--- src/rtl/skid_rr_arbiter.sv ---
// Round-robin arbiter sharing one valid/ready channel, with a registered output stage and a one-entry skid slot.
// Define SKID_RR_ARBITER_LOCK_EN for packet mode (no interleaving of packets between ports).
module skid_rr_arbiter #(
  parameter int DATA_WIDTH = 32,
  parameter int NUM_PORTS  = 4,
  parameter int ID_WIDTH   = $clog2(NUM_PORTS)
) (
  input  logic                            clk,
  input  logic                            rst,
  input  logic [NUM_PORTS*DATA_WIDTH-1:0] up_bus,
  input  logic [NUM_PORTS-1:0]            up_last,
  input  logic [NUM_PORTS-1:0]            up_val,
  output logic [NUM_PORTS-1:0]            up_rdy,
  output logic [DATA_WIDTH-1:0]           dn_bus,
  output logic                            dn_last,
  output logic [ID_WIDTH-1:0]             dn_id,
  output logic                            dn_val,
  input  logic                            dn_rdy
);

  localparam int SUM_WIDTH = ID_WIDTH + 1;

  logic [ID_WIDTH-1:0]   r_sel;
  logic                  r_acc;
  logic                  r_dn_val;
  logic [DATA_WIDTH-1:0] r_dn_bus;
  logic                  r_dn_last;
  logic [ID_WIDTH-1:0]   r_dn_id;
  logic [DATA_WIDTH-1:0] r_sk_bus;
  logic                  r_sk_last;
  logic [ID_WIDTH-1:0]   r_sk_id;

  logic [DATA_WIDTH-1:0] w_port_bus [NUM_PORTS];
  logic [DATA_WIDTH-1:0] w_beat_bus;
  logic                  w_beat_last;
  logic                  w_owner_val;
  logic                  w_xfer;
  logic                  w_load;
  logic                  w_advance;
  logic                  w_adv_on_xfer;
  logic                  w_locked;
  logic [SUM_WIDTH-1:0]  w_sum;
  logic [ID_WIDTH-1:0]   w_cand;
  logic [ID_WIDTH-1:0]   w_next_sel;

  // Split the flat upstream bus into per-port payloads
  always_comb begin
    for (int i = 0; i < NUM_PORTS; i++) begin
      w_port_bus[i] = up_bus[i*DATA_WIDTH +: DATA_WIDTH];
    end
  end

  assign w_beat_bus  = w_port_bus[r_sel];
  assign w_beat_last = up_last[r_sel];
  assign w_owner_val = up_val[r_sel];
  assign w_xfer      = w_owner_val & r_acc & ~rst;
  assign w_load      = ~r_dn_val | dn_rdy;

  // Only the owner may see ready, and only while the skid slot is empty
  always_comb begin
    for (int i = 0; i < NUM_PORTS; i++) begin
      up_rdy[i] = (r_sel == ID_WIDTH'(i)) & r_acc & ~rst;
    end
  end

  // Next owner: first valid port after sel, wrapping and ending at sel itself;
  // scanned farthest-first so the nearest valid candidate wins
  always_comb begin
    w_next_sel = r_sel;
    w_sum      = '0;
    w_cand     = '0;
    for (int k = NUM_PORTS; k >= 1; k--) begin
      w_sum = {1'b0, r_sel} + SUM_WIDTH'(k);
      w_sum = (w_sum >= SUM_WIDTH'(NUM_PORTS)) ? (w_sum - SUM_WIDTH'(NUM_PORTS)) : w_sum;
      w_cand = w_sum[ID_WIDTH-1:0];
      w_next_sel = up_val[w_cand] ? w_cand : w_next_sel;
    end
  end

`ifdef SKID_RR_ARBITER_LOCK_EN
  logic r_locked;

  // Lock is held from a non-last beat until the owner's last beat transfers
  always_ff @(posedge clk) begin
    if (rst) begin
      r_locked <= 1'b0;
    end else if (w_xfer) begin
      r_locked <= ~w_beat_last;
    end
  end

  assign w_locked      = r_locked;
  assign w_adv_on_xfer = w_beat_last;
`else
  assign w_locked      = 1'b0;
  assign w_adv_on_xfer = 1'b1;
`endif

  assign w_advance = w_xfer ? w_adv_on_xfer : (~w_owner_val & ~w_locked);

  // Owner register
  always_ff @(posedge clk) begin
    if (rst) begin
      r_sel <= '0;
    end else if (w_advance) begin
      r_sel <= w_next_sel;
    end
  end

  // Output register and skid slot; acc low means the slot holds a beat
  always_ff @(posedge clk) begin
    if (rst) begin
      r_dn_val <= 1'b0;
      r_acc    <= 1'b1;
    end else if (w_load) begin
      if (!r_acc) begin
        r_dn_bus  <= r_sk_bus;
        r_dn_last <= r_sk_last;
        r_dn_id   <= r_sk_id;
        r_dn_val  <= 1'b1;
        r_acc     <= 1'b1;
      end else begin
        r_dn_val <= w_xfer;
        if (w_xfer) begin
          r_dn_bus  <= w_beat_bus;
          r_dn_last <= w_beat_last;
          r_dn_id   <= r_sel;
        end
      end
    end else if (w_xfer) begin
      r_sk_bus  <= w_beat_bus;
      r_sk_last <= w_beat_last;
      r_sk_id   <= r_sel;
      r_acc     <= 1'b0;
    end
  end

  assign dn_bus  = r_dn_bus;
  assign dn_last = r_dn_last;
  assign dn_id   = r_dn_id;
  assign dn_val  = r_dn_val;

endmodule
--- config.mk ---
export PLATFORM = asap7
export DESIGN_NAME = skid_rr_arbiter
export DESIGN_NICKNAME = d
export VERILOG_FILES = /design/src/rtl/skid_rr_arbiter.sv
export SDC_FILE = /design/constraint.sdc
export NUM_CORES = 1
export LEC_CHECK = 0
export ABC_AREA = 1
export BUFFER_PORTS_ARGS = -buffer_cell BUFx2_ASAP7_75t_R
export CELL_PAD_IN_SITES_DETAIL_PLACEMENT = 1
export CELL_PAD_IN_SITES_GLOBAL_PLACEMENT = 2
export CORE_MARGIN = 1.2
export CORE_UTILIZATION = 32
export CORNER = BC
export CTS_CLUSTER_DIAMETER = 20
export DETAILED_ROUTE_END_ITERATION = 6
export PLACE_DENSITY = 0.91
export RECOVER_POWER = 50
export SLEW_MARGIN = 20
export SYNTH_ARGS = -nofsm -noshare
export SYNTH_HDL_FRONTEND = slang
export SYNTH_SLANG_ARGS = --single-unit
--- constraint.sdc ---
# times in ps, capacitances in fF
create_clock -name clk -period 200 [get_ports clk]
set_input_delay 40 -clock clk [delete_from_list [all_inputs] [get_ports clk]]
set_output_delay 40 -clock clk [all_outputs]
set_load 5 [all_outputs]
==> results.sh, run 1 <==
export IMPL_ys_top_cells_by_area="DFFHQNx1 (29%), NAND2x1 (16%), AOI22x1 (11%), OAI21x1 (7.0%), NOR2x1 (5.7%)"
export IMPL_synth_area_leader_cell="DFFHQNx1"
export IMPL_dr_wl_m4_um=202
export IMPL_cts_hold_buf=0
export IMPL_grt_max_degree=34
export IMPL_reg2reg_depth=11
export IMPL_syn_num_nets=741
export IMPL_r2r_setup_slack_ps=-12
export IMPL_grt_pass1_vias=5789
export IMPL_viasPerCell=6.280
export IMPL_m2Wirelength_um=823
export IMPL_clk_pin_slew_ps=18
export IMPL_diodes=0
export IMPL_hold_viol=0
export IMPL_crit_required_ps=160
export IMPL_criticalPathCategory="flip-flop to output pin"
export IMPL_avgRoutedWirePerCell_um=2.113
export IMPL_wl_m3_um=881
export IMPL_layout_setup_ws_ps=-16.06
export IMPL_crit_top_cell="BUFx6f"
export IMPL_final_common_cell="BUFx2"
export IMPL_port_buffer_count=178
export IMPL_ant_nets=0
export IMPL_cts_buffer_depth=2
export IMPL_coreArea_sq_um=223.7
export IMPL_synth_top_area_share_pct=29.44
export IMPL_cp_startpoint="r_sel[0]$_SDFFE_PP0P_"
export IMPL_power_leakage_uw=0.06861
export IMPL_die_w_um=17.54
export IMPL_finClkSkew_ps=3.084
export IMPL_syn_cell_area_sq_um=73.31
export IMPL_gp_congestion=0.5422
export IMPL_drt_initial_drc_count=65
export IMPL_ys_types=25
export IMPL_clock_sinks=74
export IMPL_irDropWorstVdd_mv=8.258
export IMPL_top_layer_used="M5"
export IMPL_slowest_stage="DFFHQNx1"
export IMPL_cp_end_kind="output pin"
export IMPL_status="finished, violations left"
export IMPL_routed_wl_um=2001
export IMPL_dp_cells=896
export IMPL_cap_violations=0
export IMPL_top_level_ports=179
export IMPL_rsz0062_at_grt="yes"
export IMPL_final_cell_mix="BUFx2 (175), NAND2x1 (118), DFFHQNx1 (73)"
export IMPL_slew_headroom_pct=79.74
export IMPL_cp_arrival_ps=176
export IMPL_start_kind="flip-flop"
export IMPL_start_util_pct=32.77
export IMPL_die_h_um=17.54
export IMPL_powerDensity_nw_per_um2=41820
export IMPL_hold_path_class="input port to flip-flop"
export IMPL_num_vias=5947
export IMPL_crit_end="up_rdy[1]"
export IMPL_cts_tree="built"
export IMPL_synth_seq_cells=74
export IMPL_layout_drive_gt1_share_pct=45.52
export IMPL_fin_tns_setup_ps=-266.1
export IMPL_post_route_period_util_pct=108.0
export IMPL_dp_hpwl_um=1550
export IMPL_grt_pass1_wl_um=2909
export IMPL_remaining_drc_errors=0
export IMPL_grt_util_all_layers_pct=7.576
export IMPL_crit_chain="BUFx3 > BUFx6f > BUFx6f > NOR2x2 > AND2x4 > BUFx6f"
export IMPL_rows=55
export IMPL_worst_pin_slew_ps=64.82
export IMPL_cts_htree_levels=3
export IMPL_yosysWarningCount=1
export IMPL_syn_area_per_cell_sq_um=0.1218
export IMPL_syn2layout_area_growth_pct=35.22
export IMPL_max_freq_ghz=4.628
export IMPL_post_route_util_pct=44.31
export IMPL_timing_rr_end="dn_bus[25]$_DFFE_PP_"
export IMPL_slew_violations=0
export IMPL_cts_root_buf="BUFx4"
export IMPL_final_cell_count_no_fill=947
export IMPL_cp_max_fo=5
export IMPL_critPathMaxStageDelay_ps=41
export IMPL_whs_ps=4.924
export IMPL_dr_pass1_iters=3
export IMPL_syn_inst=602
export IMPL_violations="setup timing"
export IMPL_ys_seq_area_share_pct=29.44
export IMPL_grt_remaining_overflow=0
export IMPL_final_nets=971
export IMPL_post_route_min_period_ps=216.1
export IMPL_clock_latency_ps=48
export IMPL_r2r_start="r_sel[0]$_SDFFE_PP0P_"
export IMPL_setup_viol=42
export IMPL_numCtsBuffers=9
export IMPL_dieArea_sq_um=307.5
==> sequential cells by signal, summed over array words and instances, names as in the netlist, 2 cells and up <==
| signal | flops |
|---|---|
| dn_id | 2 |
| dn_bus | 32 |
| r_sk_id | 2 |
| r_sel | 2 |
| r_sk_bus | 32 |
==> synthesized netlist by cell type, drive strengths merged <==
master,number
OA21,26
OAI21,44
OR3,1
BUF,40
XOR2,1
AO21,47
AND2,24
NOR2,50
INV,60
DFFHQN,74
AOI21,15
AOI22,57
NAND2,161
NAND3,2
==> worst max-delay path: cells and delay by family, from the launching register on <==
family | cells | cell delay, ps
DFF | 1 | 41
buffers and inverters | 4 | 61
and+or+nand+nor | 2 | 23
==> worst min path at each step <==
| stage | slack [ps] | startpoint | cells after the start | end |
|---|---|---|---|---|
| after global placement | 35 | dn_id[1]$_DFFE_PP_ | 1 | dn_id[1]$_DFFE_PP_ |
| after CTS | 3 | rst | 2 | r_sel[0]$_SDFFE_PP0P_ |
| after floorplan | 34 | dn_id[0]$_DFFE_PP_ | 1 | dn_id[0]$_DFFE_PP_ |
| final | 5 | rst | 2 | r_sel[0]$_SDFFE_PP0P_ |
| after global routing | 2 | rst | 2 | r_sel[0]$_SDFFE_PP0P_ |
| after detailed placement | 35 | dn_id[1]$_DFFE_PP_ | 1 | dn_id[1]$_DFFE_PP_ |
==> what timing repair did <==
item	4_1_cts	5_1_grt
resized for setup	29	54
setup endpoints to repair	4	56
setup buffers	13	20
pin swaps	9	45
cloned	0	6
==> through the flow <==
step	worst slack (ps)	total power, uW	instance area, sq um
2_1_floorplan	8.410	3073	73.31
3_3_place_gp	2.499	3531	90.61
3_5_place_dp	0.02572	3546	90.61
4_1_cts	-16.26	3996	94.20
5_1_grt	-22.29	4302	99.13
6_report	-16.06	4146	99.13
==> layout make-up <==
type | instances | area (sq um)
Fill cell | 1534 | 124.6
Multi-Input combinational cell | 428 | 46.26
Timing Repair Buffer | 259 | 23.68
Sequential cell | 74 | 21.59
Tap cell | 110 | 3.208
Inverter | 60 | 2.785
Clock buffer | 13 | 1.341
Clock inverter | 3 | 0.2624
==> routing by layer <==
metal	vias up	track usage [%]
M5	0	2.731
M7	-	0
M2	3164	17.29
M3	289	13.84
M4	77	3.402
M1	2417	-
M6	0	0
==> power breakdown <==
part,internal [uW],total (uW),switching (uW)
clock,160,368,208
sequential,1040,1180,141
combinational,1140,2600,1450
total,2340,4150,1800
==> cells by family after synthesis <==
logic type,Yosys count,synth area share [%]
AO/OA/AOI/OAI,189,29.95
XOR/XNOR,1,0.2188
buffers and inverters,100,9.308
flip-flops,74,29.44
AND/OR/NAND/NOR,238,31.09
(Power assumes the default switching activity.)
==> inputs of run 2 (changes only) <==
--- a/config.mk
+++ b/config.mk
@@ -16,6 +16,7 @@
 export DETAILED_ROUTE_END_ITERATION = 6
 export PLACE_DENSITY = 0.91
 export RECOVER_POWER = 50
+export SKIP_LAST_GASP = 1
 export SLEW_MARGIN = 20
 export SYNTH_ARGS = -nofsm -noshare
 export SYNTH_HDL_FRONTEND = slang
==> run 2 against run 1 <==
The run still ends with setup timing unresolved. Combinational power increased by 2%. Clock power about the same. Routed wire length increased by 3.6%. Die area unchanged. Cell count increased by 0.74%. Clock-buffer cell count unchanged. Via count increased by 1.7%. Sequential cell count unchanged.
==> results.sh, run 2 (synthesis gave the netlist of run 1 again) <==
export IMPL_status="finished, violations left"
export IMPL_violations="setup timing"
export IMPL_cp_arrival_ps=175
export IMPL_busiest_layer="M2"
export IMPL_die_w_um=17.54
export IMPL_slowest_stage="DFFHQNx1"
export IMPL_cp_startpoint="r_sel[0]$_SDFFE_PP0P_"
export IMPL_grt_util_all_layers_pct=7.567
export IMPL_cp_max_fo=5
export IMPL_die_h_um=17.54
export IMPL_n_fill_cell=1527
export IMPL_post_route_period_util_pct=107.7
export IMPL_irDropWorstVdd_mv=9.393
export IMPL_drt_initial_drc_count=63
export IMPL_clock_latency_ps=48
export IMPL_grtUsagem2_pct=17.25
export IMPL_critPathMaxStageDelay_ps=41
export IMPL_r2r_start="r_sel[0]$_SDFFE_PP0P_"
export IMPL_cts_hold_buf=0
export IMPL_finClkSkew_ps=2.913
export IMPL_cap_violations=0
export IMPL_grt_max_degree=34
export IMPL_p_sw_uw=1835
export IMPL_dieArea_sq_um=307.5
export IMPL_setup_viol=62
export IMPL_crit_family="buffers and inverters"
export IMPL_cp_end_kind="output pin"
export IMPL_routed_wl_um=2073
export IMPL_layout_drive_gt1_share_pct=46.92
export IMPL_final_nets=978
export IMPL_whs_ps=5.344
export IMPL_start_kind="flip-flop"
export IMPL_post_route_min_period_ps=215.4
export IMPL_remaining_drc_errors=0
export IMPL_grt_pass1_vias=5787
export IMPL_dp_hpwl_um=1550
export IMPL_rsz0062_at_grt="yes"
export IMPL_powerDensity_nw_per_um2=41790
export IMPL_combPwrFrac_pct=63.0
export IMPL_crit_top_cell="BUFx6f"
export IMPL_gp_congestion=0.5422
export IMPL_cts_buffer_depth=2
export IMPL_port_buffer_count=178
export IMPL_dr_pass1_iters=3
export IMPL_grt_pass1_wl_um=2906
export IMPL_p_total_uw=4205
export IMPL_ant_nets=0
export IMPL_cts_root_buf="BUFx4"
export IMPL_fin_tns_setup_ps=-418.8
export IMPL_layout_setup_ws_ps=-15.40
export IMPL_internal_power_uw=2370
export IMPL_clock_sinks=74
export IMPL_grtUsagem4_pct=3.402
export IMPL_power_leakage_uw=0.07030
export IMPL_criticalPathCategory="flip-flop to output pin"
export IMPL_p_clk_share_pct=8.8
export IMPL_final_common_cell="BUFx2"
export IMPL_cts_tree="built"
export IMPL_dp_cells=896
export IMPL_final_cell_count_no_fill=954
export IMPL_hold_path_startpoint="rst"
export IMPL_viasPerCell=6.343
export IMPL_worst_pin_slew_ps=67.22
export IMPL_numCtsBuffers=9
export IMPL_syn2layout_area_growth_pct=37.25
export IMPL_cts_htree_levels=3
export IMPL_p_seq_share_pct=28.2
export IMPL_hold_path_class="input port to flip-flop"
export IMPL_grt_remaining_overflow=0
export IMPL_hold_viol=0
export IMPL_crit_chain="BUFx3 > BUFx6f > NOR2x2 > BUFx6f > AND2x4 > BUFx6f"
export IMPL_clk_pin_slew_ps=18
export IMPL_post_route_util_pct=44.97
export IMPL_grt_use_m3_pct=13.83
export IMPL_timing_critical_path_buf_inv=4
export IMPL_top_level_ports=179
export IMPL_switching_share_pct=43.64
export IMPL_max_freq_ghz=4.642
export IMPL_rows=55
export IMPL_diodes=0
export IMPL_slew_headroom_pct=78.99
export IMPL_avgRoutedWirePerCell_um=2.173
export IMPL_final_cell_mix="BUFx2 (176), NAND2x1 (115), DFFHQNx1 (73)"
export IMPL_coreArea_sq_um=223.7
export IMPL_num_vias=6051
export IMPL_slew_violations=0
export IMPL_start_util_pct=32.77
export IMPL_crit_required_ps=160
==> run 2: final cells by class <==
cell class / count / area, sq um / area share, %
clock buffers: 13 / 1.341 / 1.333
clock inverters: 3 / 0.2624 / 0.2608
inverters: 60 / 2.785 / 2.768
multi-input cells: 429 / 47.02 / 46.73
flip-flops and latches: 74 / 21.59 / 21.46
well taps: 110 / 3.208 / 3.188
repair buffers: 265 / 24.41 / 24.26
==> run 2: path summary, 6_finish.rpt <==
check        slack [ps]                     end  depth (start not counted)
min                   5   r_sel[0]$_SDFFE_PP0P_                          2
max reg2reg         -14  r_sk_bus[23]$_DFFE_PP_                         10
max                 -15               up_rdy[3]                          6
min reg2reg          35      dn_id[1]$_DFFE_PP_                          1
==> run 2: metal layers <==
layer  part of all wire [%]  wire length [um]
M7                        0                 0
M3                       44               914
M6                        0                 0
M4                       10               208
M2                       41               854
M5                      4.6                95
==> run 2: per-stage QoR <==
stage	setup slack [ps]	cell area, sq um
finish	-15.40	100.6
global placement	2.499	90.61
global route	-21.69	100.6
floorplan	8.410	73.31
detailed placement	0.02572	90.61
CTS	-16.26	94.06
==> run 2: power groups by stage <==
stage / Combinational [uW] / Clock [uW] / Sequential, uW
final: 2650 / 370 / 1180
after global routing: 2770 / 394 / 1200
after CTS: 2430 / 377 / 1180
after floorplan: 1880 / 0 / 1190
after detailed placement: 2340 / 0 / 1210
after global placement: 2330 / 0 / 1200
==> run 2: what timing repair did <==
item | CTS | global route
gates resized for setup | 24 | 80
setup buffers | 13 | 20
pin swaps | 4 | 42
cloned | 0 | 13
setup endpoints to repair | 4 | 71
